### src/rtl/imem_loader.sv
// imem_loader: boot-time instruction memory loader.
// Takes a byte stream [N][4*N little-endian data bytes][XOR checksum], writes each
// assembled word to imem through a registered write port, and keeps the core held
// until a load finishes with a matching checksum.
module imem_loader #(
    parameter int DEPTH   = 64,
    parameter int ADDR_W  = 6,
    parameter int TIMEOUT = 1024
) (
    input  logic              clk,
    input  logic              rst_n,
    input  logic              start,
    input  logic              in_valid,
    input  logic [7:0]        in_data,
    output logic              in_ready,
    output logic              mem_we,
    output logic [ADDR_W-1:0] mem_addr,
    output logic [31:0]       mem_wdata,
    output logic              cpu_hold,
    output logic              done,
    output logic              err,
    output logic [7:0]        words_loaded
);

    localparam int TW = $clog2(TIMEOUT + 1);

    typedef enum logic [2:0] {
        S_IDLE,
        S_COUNT,
        S_DATA,
        S_CHECK,
        S_DONE,
        S_ERROR
    } state_t;

    state_t            state_q, state_d;
    logic [7:0]        n_q, n_d;
    logic [1:0]        byte_cnt_q, byte_cnt_d;
    logic [31:0]       word_q, word_d;
    logic [7:0]        word_idx_q, word_idx_d;
    logic [7:0]        chk_q, chk_d;
    logic [TW-1:0]     timeout_q, timeout_d;
    logic [7:0]        words_loaded_q, words_loaded_d;
    logic              mem_we_q, mem_we_d;
    logic [ADDR_W-1:0] mem_addr_q, mem_addr_d;
    logic [31:0]       mem_wdata_q, mem_wdata_d;
    logic              in_ready_q, in_ready_d;
    logic              cpu_hold_q, cpu_hold_d;
    logic              done_q, done_d;
    logic              err_q, err_d;
    logic              xfer;
    logic [31:0]       word_next;

    assign xfer      = in_valid && in_ready_q;
    assign word_next = {in_data, word_q[31:8]};

    // State register and all registered outputs.
    always_ff @(posedge clk or negedge rst_n) begin
        if (!rst_n) begin
            state_q        <= S_IDLE;
            n_q            <= '0;
            byte_cnt_q     <= '0;
            word_q         <= '0;
            word_idx_q     <= '0;
            chk_q          <= '0;
            timeout_q      <= '0;
            words_loaded_q <= '0;
            mem_we_q       <= 1'b0;
            mem_addr_q     <= '0;
            mem_wdata_q    <= '0;
            in_ready_q     <= 1'b0;
            cpu_hold_q     <= 1'b1;
            done_q         <= 1'b0;
            err_q          <= 1'b0;
        end else begin
            state_q        <= state_d;
            n_q            <= n_d;
            byte_cnt_q     <= byte_cnt_d;
            word_q         <= word_d;
            word_idx_q     <= word_idx_d;
            chk_q          <= chk_d;
            timeout_q      <= timeout_d;
            words_loaded_q <= words_loaded_d;
            mem_we_q       <= mem_we_d;
            mem_addr_q     <= mem_addr_d;
            mem_wdata_q    <= mem_wdata_d;
            in_ready_q     <= in_ready_d;
            cpu_hold_q     <= cpu_hold_d;
            done_q         <= done_d;
            err_q          <= err_d;
        end
    end

    // Next-state, datapath and output decode; outputs follow the next state so they
    // are valid one cycle after the deciding byte.
    always_comb begin
        state_d        = state_q;
        n_d            = n_q;
        byte_cnt_d     = byte_cnt_q;
        word_d         = word_q;
        word_idx_d     = word_idx_q;
        chk_d          = chk_q;
        timeout_d      = timeout_q;
        words_loaded_d = words_loaded_q;
        mem_we_d       = 1'b0;
        mem_addr_d     = mem_addr_q;
        mem_wdata_d    = mem_wdata_q;

        case (state_q)
            S_IDLE, S_DONE, S_ERROR: begin
                if (start) begin
                    state_d        = S_COUNT;
                    words_loaded_d = '0;
                    chk_d          = '0;
                    timeout_d      = '0;
                    byte_cnt_d     = '0;
                    word_idx_d     = '0;
                    word_d         = '0;
                end
            end
            S_COUNT: begin
                if (xfer) begin
                    timeout_d = '0;
                    if (in_data == 8'd0 || in_data > 8'(DEPTH)) begin
                        state_d = S_ERROR;
                    end else begin
                        n_d     = in_data;
                        state_d = S_DATA;
                    end
                end
            end
            S_DATA: begin
                if (xfer) begin
                    timeout_d  = '0;
                    word_d     = word_next;
                    chk_d      = chk_q ^ in_data;
                    byte_cnt_d = byte_cnt_q + 2'd1;
                    if (byte_cnt_q == 2'd3) begin
                        mem_we_d       = 1'b1;
                        mem_addr_d     = word_idx_q[ADDR_W-1:0];
                        mem_wdata_d    = word_next;
                        words_loaded_d = words_loaded_q + 8'd1;
                        word_idx_d     = word_idx_q + 8'd1;
                        if (word_idx_q == n_q - 8'd1) begin
                            state_d = S_CHECK;
                        end
                    end
                end
            end
            S_CHECK: begin
                if (xfer) begin
                    timeout_d = '0;
                    state_d   = (in_data == chk_q) ? S_DONE : S_ERROR;
                end
            end
            default: state_d = S_IDLE;
        endcase

        // Inactivity watchdog: only runs while a load is in progress.
        if ((state_q == S_COUNT || state_q == S_DATA || state_q == S_CHECK) && !xfer) begin
            timeout_d = timeout_q + 1'b1;
            if (timeout_q == TW'(TIMEOUT - 1)) begin
                state_d = S_ERROR;
            end
        end

        in_ready_d = (state_d == S_COUNT) || (state_d == S_DATA) || (state_d == S_CHECK);
        cpu_hold_d = (state_d != S_DONE);
        done_d     = (state_d == S_DONE);
        err_d      = (state_d == S_ERROR);
    end

    assign in_ready     = in_ready_q;
    assign mem_we       = mem_we_q;
    assign mem_addr     = mem_addr_q;
    assign mem_wdata    = mem_wdata_q;
    assign cpu_hold     = cpu_hold_q;
    assign done         = done_q;
    assign err          = err_q;
    assign words_loaded = words_loaded_q;

endmodule

### config.mk
export PLATFORM = ihp-sg13g2
export DESIGN_NAME = imem_loader
export DESIGN_NICKNAME = d
export VERILOG_FILES = /design/src/rtl/imem_loader.sv
export SDC_FILE = /design/constraint.sdc
export NUM_CORES = 1
export LEC_CHECK = 0
export ABC_AREA = 1
export BUFFER_PORTS_ARGS = -buffer_cell sg13g2_buf_2
export CORE_MARGIN = 24
export CORE_UTILIZATION = 52
export CTS_CLUSTER_DIAMETER = 200
export DETAILED_ROUTE_END_ITERATION = 8
export PLACE_DENSITY_LB_ADDON = 0.2
export SYNTH_ARGS = -nofsm -noshare
export SYNTH_HDL_FRONTEND = slang
export SYNTH_SLANG_ARGS = --single-unit
### constraint.sdc
create_clock -name clk -period 1.2 [get_ports clk]
set_input_delay 0.12 -clock clk [delete_from_list [all_inputs] [get_ports clk]]
set_output_delay 0.12 -clock clk [all_outputs]
set_load 0.02 [all_outputs]
---- After elaboration in Yosys (flattened, before gate mapping) ----
Index checks and enable logic that the tools add are counted.
storage, ports and cells
  logic and storage cells ................. 95
  register bits ........................... 123
operators by class
  eq/ne operators ......................... 20
  add/subtract/negate cells ............... 5
  bitwise operators ....................... 2
  mux-type cells .......................... 33
  reduce and logical (&&, ||, !) cells .... 19
  magnitude comparators ................... 1
operators with widths
  kind                     count
  $mux W32                 2
  $pmux W32 S2             1
  $mux W8                  6
  $pmux W8 S2              3
  $mux W11                 3
  $mux W3                  9
  $pmux W11 S2             1
  $add A8 B1 Y8 const B    2
  $eq A8 B8 Y1             2
  $eq A3 B2 Y1 const B     4
  $eq A3 B3 Y1 const B     4
  $pmux W3 S4              1
  $reduce_and A3 Y1        4
  $add A11 B1 Y11 const B  1
  $eq A11 B10 Y1 const B   1
  $gt A8 B7 Y1 const B     1
  $logic_not A8 Y1         1
  $sub A8 B1 Y8 const B    1
  $xor A8 B8 Y8            1
  $eq A3 B1 Y1 const B     2
  $ne A2 B2 Y1 const B     3
  $ne A3 B3 Y1 const B     2
  $reduce_or A3 Y1         2
  $logic_or A1 B1 Y1       5
  13 further kinds         18

---- Logic depth before layout (Yosys ltp) ----
Gate-level depths: netlist of run 1.
  word-level depth ........................ 11
  mapped depth ............................ 12
  gate-level depth less buffers ........... 12

---- Worst setup path before layout of run 1 ----
Ideal clock, no wire load.
  path type ............................... register to register
  start point ............................. reg in_ready_q, in the netlist in_ready
  end point ............................... reg word_idx_q[5]
  data required time ...................... 1.081 ns
  stages on the path, launching flop included .. 12
  slack ................................... -0.009 ns
  arrival ................................. 1.090 ns
  buffers on the path ..................... 1
  library setup time ...................... 0.119 ns
  path through ............................ dfrbpq_1 > nand2_2 > inv_1 > nand2_1 > buf_4 > nand2_2 > nand2_2 > nor3_2 > nand2_2 > nor3_2 > nand2_1 > nor2b_1
on the way
  longest elaborated chain between the ends .. 3
ends and longest elaborated chain
  what                                RTL line  text
  start, declared                     47        logic in_ready_q, in_ready_d;
  start signal, assigned              87        in_ready_q <= in_ready_d;
  $logic_and A1 B1 Y1                 54        assign xfer = in_valid && in_ready_q;
  $ne A2 B2 Y1 (no source line)       n/a
  $reduce_and A4 Y1 (no source line)  n/a
  end signal, assigned                80        word_idx_q <= word_idx_d;
  end, declared                       40        logic [7:0] word_idx_q, word_idx_d;
No other way between the ends.
A chain may end at the register's enable or synchronous reset.

---- Final worst setup path of run 1 ----
  start point ............................. reg timeout_q[0]
  end point ............................... reg in_ready_q, in the netlist in_ready
on the way
  longest elaborated chain between the ends .. 6
  elaborated cells between the ends (all ways) .. 8
  those cells by class .................... eq/ne (4); mux (2); reduce/logical (2)
ends and longest elaborated chain
  what                                                 RTL line  text
  start, declared                                      42        logic [TW-1:0] timeout_q, timeout_d;
  start signal, assigned                               82        timeout_q <= timeout_d;
  $eq A11 B10 Y1 (*)                                   162       if (timeout_q == TW'(TIMEOUT - 1)) begin
  $mux W3 (*)                                          162
  $mux W3 (*)                                          160       if ((state_q == S_COUNT || state_q == S_DATA || state_q == S_CHECK) && !xfer) begin
  named net state_d[1]                                 36        state_t state_q, state_d;
  $eq A3 B1 Y1 / $eq A3 B2 Y1 (equally long branches)  167       in_ready_d = (state_d == S_COUNT) || (state_d == S_DATA) || (state_d == S_CHECK);
  $logic_or A1 B1 Y1                                   167
  $logic_or A1 B1 Y1 (*)                               167
  named net in_ready_d                                 47
The timed path passes the listed nets; every way through them passes the cells marked *.

==> out/results.tsv, run 1 <==
stage	metric	value	unit
run_status	status	finished with violations	
run_status	failing checks	max-fanout violations, negative setup slack	
power_and_ir_drop	Worst VDD drop	15.9	mV
floorplan	IO Count	63	
power_and_ir_drop	combinational power share	0.186	
timing	Max Clock Freq	809	MHz
floorplan	chip height	182	um
setup_path	R2R depth	10	
route	drt drc	0	
timing	Worst slew margin	0.908	
cells_and_area	Area growth, synth to finish	24.9	%
setup_path	Worst Path Arrival	1.54	ns
timing	Fin Clk Skew	0.0118	ns
setup_path	worst-path fanout max	4	
synth	sequential share of the synthesized area	0.606	
timing	Final Cycle Share	1.03	
power_and_ir_drop	Clk pwr share	0.279	
power_and_ir_drop	switching pwr	2640	uW
flow_run	max cap viols	0	
clock_tree	CTS clk-pin slew, worst paths	0.04	ns
setup_path	flop-to-flop setup slack	-0.04	ns
setup_path	worst reg2reg path startpoint	timeout_q[0]	
grt	initial antenna violation count	0	
synth	Synth Register Bits	115	
placed_design	placer congestion estimate	0.494	
grt	largest net degree at the start of global routing	17	
route	drt total wl	17.8	mm
setup_path	Worst setup SP type	flop	
cells_and_area	# fillers	839	
grt	vias in the first global route	4411	
synth	Mapped Area	0.00930	mm^2
synth	largest area contributor in the netlist	dfrbpq_1	
setup_path	Crit. End Element	flop	
synth	Synth area leaders	dfrbpq_1 61%, nand2_1 6.6%, o21ai_1 5.4%	
power_and_ir_drop	Cell Int Power	8750	uW
route	vias per cell	5.69	
clock_tree	CTS Sinks	115	
synth	syn_nets	561	
worst_hold_path	worst hold path class	in -> reg	
timing	setup ws final	-0.0357	ns
synth	count of cell types in the netlist	26	
clock_tree	worst skew pair latency	0.42	ns
placed_design	Port Buffers	62	
power_and_ir_drop	total power	11400	uW
placed_design	HPWL after DPL	13.0	mm
route	Routed Antenna Nets	0	
synth	Gate Count Post-Synth	549	
timing	RSZ-0062 raised after global routing	true	
power_and_ir_drop	pwr/cell area	980	mW/mm^2
route	routed wl Metal3	7.60	mm
route	Initial DRC Count	224	
clock_tree	TritonCTS clock tree	done	
route	wl on Metal2	9.86	mm
grt	GRT Util Overall	0.0725	
cells_and_area	nets	757	
route	Metal4 routed WL	321	um
cells_and_area	Ant. Diodes	0	
setup_path	CP Capture Point	in_ready	
cells_and_area	share of cells above drive strength 1	0.242	
clock_tree	clock buffer depth	3	
grt	global route overflow	0	
floorplan	row cnt	34	
floorplan	Starting Density	0.542	
power_and_ir_drop	Flop pwr share	0.535	
timing	max-fanout violation count	1	
floorplan	Tap Count	0	
cells_and_area	most common cell after layout, fill and taps aside	dfrbpq_1	
route	drt pass-1 iters	4	
synth	synthesized area per cell	16.9	um^2
timing	Worst-Margin Slew	0.230	ns
clock_tree	H-Tree Depth	5	
synth	synthesis warning total	1	
synth	Synth top area share	0.606	
cells_and_area	Final Non-Filler Cells	756	
clock_tree	clock root cell	buf_4	
timing	final setup vio count	4	
timing	Tmin final	1.24	ns
grt	first-pass GRT wire length	27.9	mm
cells_and_area	most frequent cells in the layout	108 x dfrbpq_1, 82 x buf_2, 77 x inv_1, 76 x nand2_1, 69 x buf_1	
placed_design	Placed Cells	669	
setup_path	crit path launch	timeout_q[0]	
floorplan	Die ar.	0.0330	mm^2
worst_hold_path	hold path startpoint	start	
floorplan	Core Footprint	0.0171	mm^2
timing	Final Max Tran Viols	0	
power_and_ir_drop	leakage	0.413	uW
setup_path	worst path required time	1.50	ns
power_and_ir_drop	Sw Ratio	0.232	
timing	Final Hold Viols	0	
setup_path	R2R Path End	in_ready	
floorplan	chip width	182	um
clock_tree	Num CTS Buffers	49	
route	Vias	4299	
route	wire per inst	23.5	um
setup_path	Setup CP Type	reg -> reg	
## metrics by stage
stage / utilization / setup TNS [ns] / hold slack (ns) / worst slack [ns] / area [um^2]
detailed placement: 0.601 / -0.959 / 0.282 / -0.0822 / 10300
global placement: 0.601 / -0.0409 / 0.276 / -0.0139 / 10300
finish: 0.678 / -0.0918 / 0.0915 / -0.0357 / 11600
CTS: 0.665 / 0 / 0.0689 / 0.00342 / 11400
global route: 0.678 / -0.718 / 0.0920 / -0.130 / 11600
floorplan: - / 0 / 0.217 / 0.00362 / 9300
## area by class of cell
type | instances | area [um^2] | area share
flip-flops and latches | 115 | 5650 | 0.486
multi-input cells | 344 | 3180 | 0.274
repair buffers | 164 | 1470 | 0.126
clock buffers | 49 | 856 | 0.0737
inverters | 71 | 399 | 0.0343
clock inverters | 13 | 70.8 | 0.00609
## logic make-up (layout without fill, tap and decap cells)
| kind of cell | count (synthesis) | after routing | synth area share |
|---|---|---|---|
| mux | 10 | 10 | 0.0195 |
| flops | 115 | 115 | 0.606 |
| buf+inv | 90 | 297 | 0.0605 |
| compound gates | 99 | 99 | 0.0969 |
| simple gates | 218 | 218 | 0.191 |
| xor+xnor | 17 | 17 | 0.0265 |
## repair_timing
action                                  in CTS  in global routing
hold buffers                                 9                  0
endpoints found under the setup margin      40                 45
hold endpoints to repair                    25                  0
gates cloned                                 0                  0
gates resized for setup                     10                 31
setup buffers                                2                 16
pin swaps                                    1                 18
## cell usage after synthesis, drive strengths merged
cell / number
nand4: 6
nand2: 90
mux2: 10
inv: 71
buf: 19
xor2: 8
xnor2: 9
nand3b: 2
nand2b: 6
o21ai: 55
nor2: 69
a21o: 1
nor3: 18
a21oi: 43
nand3: 19
and2: 1
dfrbpq: 115
nor2b: 7
## sequential cells by signal, indices dropped and copies added, names as in the netlist, 2 cells and up
register / cells
state_q: 3
timeout_q: 11
mem_wdata: 32
chk_q: 8
words_loaded: 8
mem_addr: 6
byte_cnt_q: 2
n_q: 8
word_q: 24
word_idx_q: 8
## per-layer routing
metal,track usage,vias to the layer above,part of all wire
Metal1,-,2269,-
Metal2,0.185,1955,0.55
Metal4,0,2,0.018
Metal3,0.113,73,0.43
Metal5,0,-,0.00028
## worst max-delay path: stages, from the launching register on
cell	delay, ns
dfrbpq_2	0.19
nand2_2	0.06
nor3_2	0.13
nand4_1	0.18
nor2_2	0.09
nand3_1	0.11
nor2b_2	0.12
buf_1	0.11
a21oi_2	0.04
inv_1	0.04
nand2_1	0.04
## worst min-delay path by stage
stage	endpoint	cells after the start	slack (ns)
final	word_idx_q[5]	5	0.09
after global routing	word_idx_q[5]	5	0.09
after CTS	word_idx_q[5]	5	0.07
after detailed placement	word_q[16]	2	0.28
after global placement	words_loaded[7]	1	0.28
after floorplan	byte_cnt_q[0]	0	0.22
## power by group through the flow
stage	clock network, uW	logic (uW)	registers, uW
finish	3170	2120	6100
global route	3440	2350	6130
CTS	3210	1940	6080
detailed placement	0	1880	6120
global placement	0	1830	6110
floorplan	0	1170	6150
Power figures use the tool's default switching activity.
==> run 2, diff against run 1 <==
--- a/config.mk
+++ b/config.mk
@@ -8,7 +8,7 @@
 export ABC_AREA = 1
 export BUFFER_PORTS_ARGS = -buffer_cell sg13g2_buf_2
 export CORE_MARGIN = 24
-export CORE_UTILIZATION = 52
+export CORE_UTILIZATION = 60
 export CTS_CLUSTER_DIAMETER = 200
 export DETAILED_ROUTE_END_ITERATION = 8
 export PLACE_DENSITY_LB_ADDON = 0.2
==> constraint.sdc (replaced) <==
create_clock -name clk -period 1.6 [get_ports clk]
set_input_delay 0.32 -clock clk [delete_from_list [all_inputs] [get_ports clk]]
set_output_delay 0.32 -clock clk [all_outputs]
set_load 0.02 [all_outputs]
==> out/results.tsv, run 2 (synthesis gave the netlist of run 1 again) <==
stage	metric	value	unit
grt	first-pass GRT wire length	26.8	mm
timing	Final Max Tran Viols	0	
route	drt drc	0	
clock_tree	clock buffer depth	3	
route	Initial DRC Count	235	
setup_path	Setup CP Type	reg -> reg	
timing	Worst slew margin	0.906	
cells_and_area	Area growth, synth to finish	18.3	%
setup_path	most frequent CP cell	buf_1	
setup_path	worst-path fanout max	8	
cells_and_area	most frequent cells in the layout	115 x dfrbpq_1, 84 x nand2_1, 81 x inv_1, 67 x buf_2, 64 x nor2_1	
route	drt total wl	16.6	mm
timing	Fin Clk Skew	0.0120	ns
cells_and_area	Ant. Diodes	0	
placed_design	placer congestion estimate	0.489	
floorplan	chip width	173	um
clock_tree	Num CTS Buffers	49	
clock_tree	H-Tree Depth	5	
flow_run	max cap viols	0	
route	drt pass-1 iters	4	
power_and_ir_drop	leakage	0.322	uW
grt	vias in the first global route	4303	
grt	global route overflow	0	
clock_tree	CTS clk-pin slew, worst paths	0.04	ns
clock_tree	TritonCTS clock tree	done	
setup_path	worst path required time	1.88	ns
timing	Final Hold Viols	0	
clock_tree	clock root cell	buf_4	
grt	initial antenna violation count	0	
timing	RSZ-0062 raised after global routing	false	
power_and_ir_drop	pwr/cell area	750	mW/mm^2
setup_path	Worst setup SP type	flop	
timing	Tmin final	1.41	ns
grt	GRT Util Overall	0.0786	
timing	Max Clock Freq	709	MHz
floorplan	chip height	173	um
cells_and_area	nets	705	
grt	largest net degree at the start of global routing	17	
run_status	failing checks	max-fanout violations	
route	vias per cell	5.82	
placed_design	HPWL after DPL	12.5	mm
power_and_ir_drop	Worst VDD drop	20.0	mV
run_status	status	finished with violations	
timing	Final Cycle Share	0.881	
clock_tree	postcts setup bufs	0	
cells_and_area	most common cell after layout, fill and taps aside	dfrbpq_1	
floorplan	row cnt	32	
timing	Post-Route Setup TNS	0	ns
route	Vias	4096	
cells_and_area	# fillers	654	
setup_path	Worst Path Arrival	1.69	ns
setup_path	Slowest-stage cell, CP	dfrbpq_1	
timing	final setup vio count	0	
setup_path	Worst path max stage delay	0.26	ns
timing	Worst-Margin Slew	0.236	ns
floorplan	Core Footprint	0.0150	mm^2
cells_and_area	max reg flops	32	
timing	max-fanout violation count	1	
worst_hold_path	worst hold path class	in -> reg	
route	Routed Antenna Nets	0	
floorplan	IO Count	63	
placed_design	Port Buffers	62	
cells_and_area	post-layout util	0.732	
clock_tree	CTS Sinks	115	
route	wire per inst	23.6	um
setup_path	Crit. End Element	flop	
clock_tree	Hold Buf Count CTS	0	
setup_path	CP cell instances	nand3b_1, nor3_2, buf_2, buf_1, buf_1, nor2_1, a21oi_1	
clock_tree	worst skew pair latency	0.42	ns
floorplan	Die ar.	0.0298	mm^2
floorplan	Tap Count	0	
floorplan	Starting Density	0.619	
cells_and_area	share of cells above drive strength 1	0.195	
run 2: cell count changes in the layout (fill, tap and decap cells not counted), sizes merged:
cell         previous run  this run
buf                   204       161
dlygate4sd3             9         0
run 2: critical path, delay by kind of cell (launching register included):
family | cells | cell delay (ns)
buf+inv | 3 | 0.52
simple gates | 3 | 0.38
flops | 1 | 0.26
compound gates | 1 | 0.10
run 2: metal layers:
metal | track usage | vias up | wire length [um]
Metal1 | - | 2160 | -
Metal2 | 0.200 | 1886 | 9140
Metal3 | 0.123 | 50 | 7270
Metal4 | 0 | 0 | 236
Metal5 | 0 | - | 0
run 2: repair_timing:
item / CTS / global route
resized for setup: 0 / 1
endpoints found under the setup margin: 0 / 5
endpoints found under the hold margin: 0 / 0
run 2: final cells by class:
type,count,area [um^2],area share
Multi-Input combinational cell,344,3110,0.283
Timing Repair Buffer,112,942,0.0855
Inverter,71,392,0.0356
Clock inverter,13,70.8,0.00643
Clock buffer,49,856,0.0778
Sequential cell,115,5630,0.512
run 2: worst paths after layout:
| check | from | endpoint | slack (ns) | depth (start not counted) |
|---|---|---|---|---|
| setup / recovery | state_q[1] | mem_wdata[21] | 0.19 | 7 |
| hold / removal | in_data[7] | mem_wdata[31] | 0.14 | 3 |
| setup reg to reg | state_q[1] | mem_wdata[21] | 0.19 | 7 |
| hold reg to reg | words_loaded[7] | words_loaded[7] | 0.28 | 1 |
| max in group asynchronous | rst_n | mem_wdata[1] | 0.94 | 3 |
| min in group asynchronous | rst_n | chk_q[4] | 0.28 | 2 |
run 2: power by group:
group	total, uW	switching, uW	internal, uW
registers	4560	160	4400
logic	1320	831	487
clock network	2380	879	1500
run 2: through the flow:
step	total power, uW	cells	setup WS (ns)	hold slack [ns]	instance area (um^2)
2_1_floorplan	5490	549	0.333	0.267	9300
3_3_place_gp	5850	642	0.144	0.274	10100
3_5_place_dp	5910	642	0.0849	0.280	10100
4_1_cts	8270	704	0.153	0.139	11000
5_1_grt	8610	704	0.0324	0.139	11000
6_report	8260	704	0.190	0.143	11000
==> run 3, diff against run 2 <==
--- a/config.mk
+++ b/config.mk
@@ -7,9 +7,10 @@
 export LEC_CHECK = 0
 export ABC_AREA = 1
 export BUFFER_PORTS_ARGS = -buffer_cell sg13g2_buf_2
+export CORE_ASPECT_RATIO = 0.7
 export CORE_MARGIN = 24
 export CORE_UTILIZATION = 60
-export CTS_CLUSTER_DIAMETER = 200
+export CTS_CLUSTER_DIAMETER = 150
 export DETAILED_ROUTE_END_ITERATION = 8
 export PLACE_DENSITY_LB_ADDON = 0.2
 export SYNTH_ARGS = -nofsm -noshare
==> out/results.tsv, run 3 (synthesis gave the netlist of run 1 again) <==
stage	metric	value	unit
cells_and_area	max reg flops	32	
placed_design	Port Buffers	62	
clock_tree	Hold Buf Count CTS	0	
floorplan	IO Count	63	
grt	initial antenna violation count	0	
route	Vias	4196	
worst_hold_path	worst hold path class	in -> async	
setup_path	Worst path max stage delay	0.20	ns
setup_path	Slowest-stage cell, CP	nand2_1	
clock_tree	CTS Sinks	115	
cells_and_area	# fillers	558	
setup_path	flop-to-flop setup slack	0.18	ns
run_status	status	finished with violations	
cells_and_area	Final Non-Filler Cells	704	
route	vias per cell	5.96	
floorplan	Core Footprint	0.0146	mm^2
route	drt total wl	18.1	mm
cells_and_area	post-layout util	0.797	
route	drt pass-1 iters	4	
clock_tree	clock root cell	buf_8	
setup_path	R2R Path End	words_loaded[7]	
clock_tree	worst skew pair latency	0.37	ns
floorplan	Starting Density	0.636	
route	Initial DRC Count	290	
timing	max-fanout violation count	1	
setup_path	R2R depth	11	
timing	Worst slew margin	0.901	
placed_design	HPWL after DPL	13.1	mm
setup_path	Crit. End Element	flop	
cells_and_area	Ant. Diodes	0	
timing	Hold Slack	0.195	ns
setup_path	Setup CP Type	reg -> reg	
cells_and_area	Area growth, synth to finish	25.3	%
setup_path	family with the most delay on the worst path	simple AND/OR/NAND/NOR gates	
clock_tree	CTS resizes	0	
power_and_ir_drop	pwr/cell area	866	mW/mm^2
setup_path	CP cell instances	buf_1, a21oi_1, nand2_1, nand2_2, nand2_2, buf_1, nor2_1, nand2_1, inv_1, o21ai_1, a21oi_1	
setup_path	Worst setup SP type	flop	
timing	Final Max Tran Viols	0	
clock_tree	H-Tree Depth	5	
flow_run	max cap viols	0	
grt	first-pass GRT wire length	28.9	mm
timing	Post-Route Setup TNS	0	ns
placed_design	placer congestion estimate	0.504	
setup_path	Bufs and invs on worst path	3	
setup_path	worst reg2reg path startpoint	state_q[0]	
setup_path	worst path required time	1.84	ns
power_and_ir_drop	Worst VDD drop	10.7	mV
cells_and_area	nets	705	
timing	Final Cycle Share	0.891	
floorplan	Tap Count	0	
setup_path	Stages on worst setup path	11	
route	Routed Antenna Nets	0	
timing	Worst-Margin Slew	0.248	ns
setup_path	crit path launch	state_q[0]	
power_and_ir_drop	leakage	0.280	uW
cells_and_area	most frequent cells in the layout	115 x dfrbpq_1, 84 x nand2_1, 81 x inv_1, 70 x buf_2, 64 x nor2_1	
run_status	failing checks	max-fanout violations	
grt	vias in the first global route	4281	
floorplan	row cnt	26	
setup_path	worst-path fanout max	6	
timing	Tmin final	1.42	ns
clock_tree	postcts setup bufs	0	
clock_tree	TritonCTS clock tree	done	
timing	RSZ-0062 raised after global routing	false	
clock_tree	clock buffer depth	3	
placed_design	Placed Cells	642	
timing	Max Clock Freq	702	MHz
timing	final setup vio count	0	
grt	global route overflow	0	
setup_path	Worst Path Arrival	1.66	ns
cells_and_area	share of cells above drive strength 1	0.197	
timing	Fin Clk Skew	0.00745	ns
cells_and_area	final instance area	0.0117	mm^2
grt	GRT Util Overall	0.0828	
setup_path	CP Capture Point	words_loaded[7]	
floorplan	Die ar.	0.0300	mm^2
timing	Final Hold Viols	0	
route	drt drc	0	
floorplan	chip width	197	um
clock_tree	Num CTS Buffers	49	
floorplan	chip height	152	um
clock_tree	CTS clk-pin slew, worst paths	0.02	ns
cells_and_area	most common cell after layout, fill and taps aside	dfrbpq_1	
grt	largest net degree at the start of global routing	17	
route	wire per inst	25.7	um
placed_design	Post-DP Area	0.0101	mm^2
[run 3: changes by cell type in the layout (fill, tap and decap cells not counted)]
cell | before | now
buf_4 | 34 | 1
buf_8 | 16 | 33
buf_16 | 0 | 16
buf_1 | 44 | 41
buf_2 | 67 | 70
nor3_1 | 14 | 15
nor3_2 | 4 | 3
[run 3: worst min-delay path by stage]
stage                 startpoint  slack (ns)  cells past startpoint       endpoint
floorplan           timeout_q[9]        0.27                      2   timeout_q[9]
global placement      word_q[21]        0.28                      2     word_q[21]
detailed placement    word_q[30]        0.28                      2     word_q[30]
CTS                   in_data[7]        0.17                      3     word_q[31]
global route          in_data[7]        0.18                      3  mem_wdata[31]
finish                     rst_n        0.20                      1   timeout_q[7]
[run 3: area by class of cell]
class,count,area (um^2),area share
repair buffers,112,947,0.0813
inverters,71,392,0.0336
flip-flops and latches,115,5630,0.483
multi-input cells,344,3110,0.267
clock inverters,13,70.8,0.00607
clock buffers,49,1500,0.129
[run 3: through the flow]
stage          setup slack [ns]  power [uW]
2_1_floorplan             0.333        5490
3_3_place_gp              0.179        5870
3_5_place_dp              0.158        5930
4_1_cts                   0.190       10100
5_1_grt                  0.0297       10500
6_report                  0.175       10100
[run 3: layer usage]
metal	GRT usage	up-vias	routed length [um]	share of wire
Metal1	-	2158	-	-
Metal3	0.138	113	8540	0.47
Metal5	0	-	0	0
Metal2	0.199	1925	8960	0.49
Metal4	0	0	615	0.034
[run 3: where the power goes]
part | switching, uW | internal, uW
sequential | 169 | 4410
combinational | 884 | 475
clock | 1170 | 2980
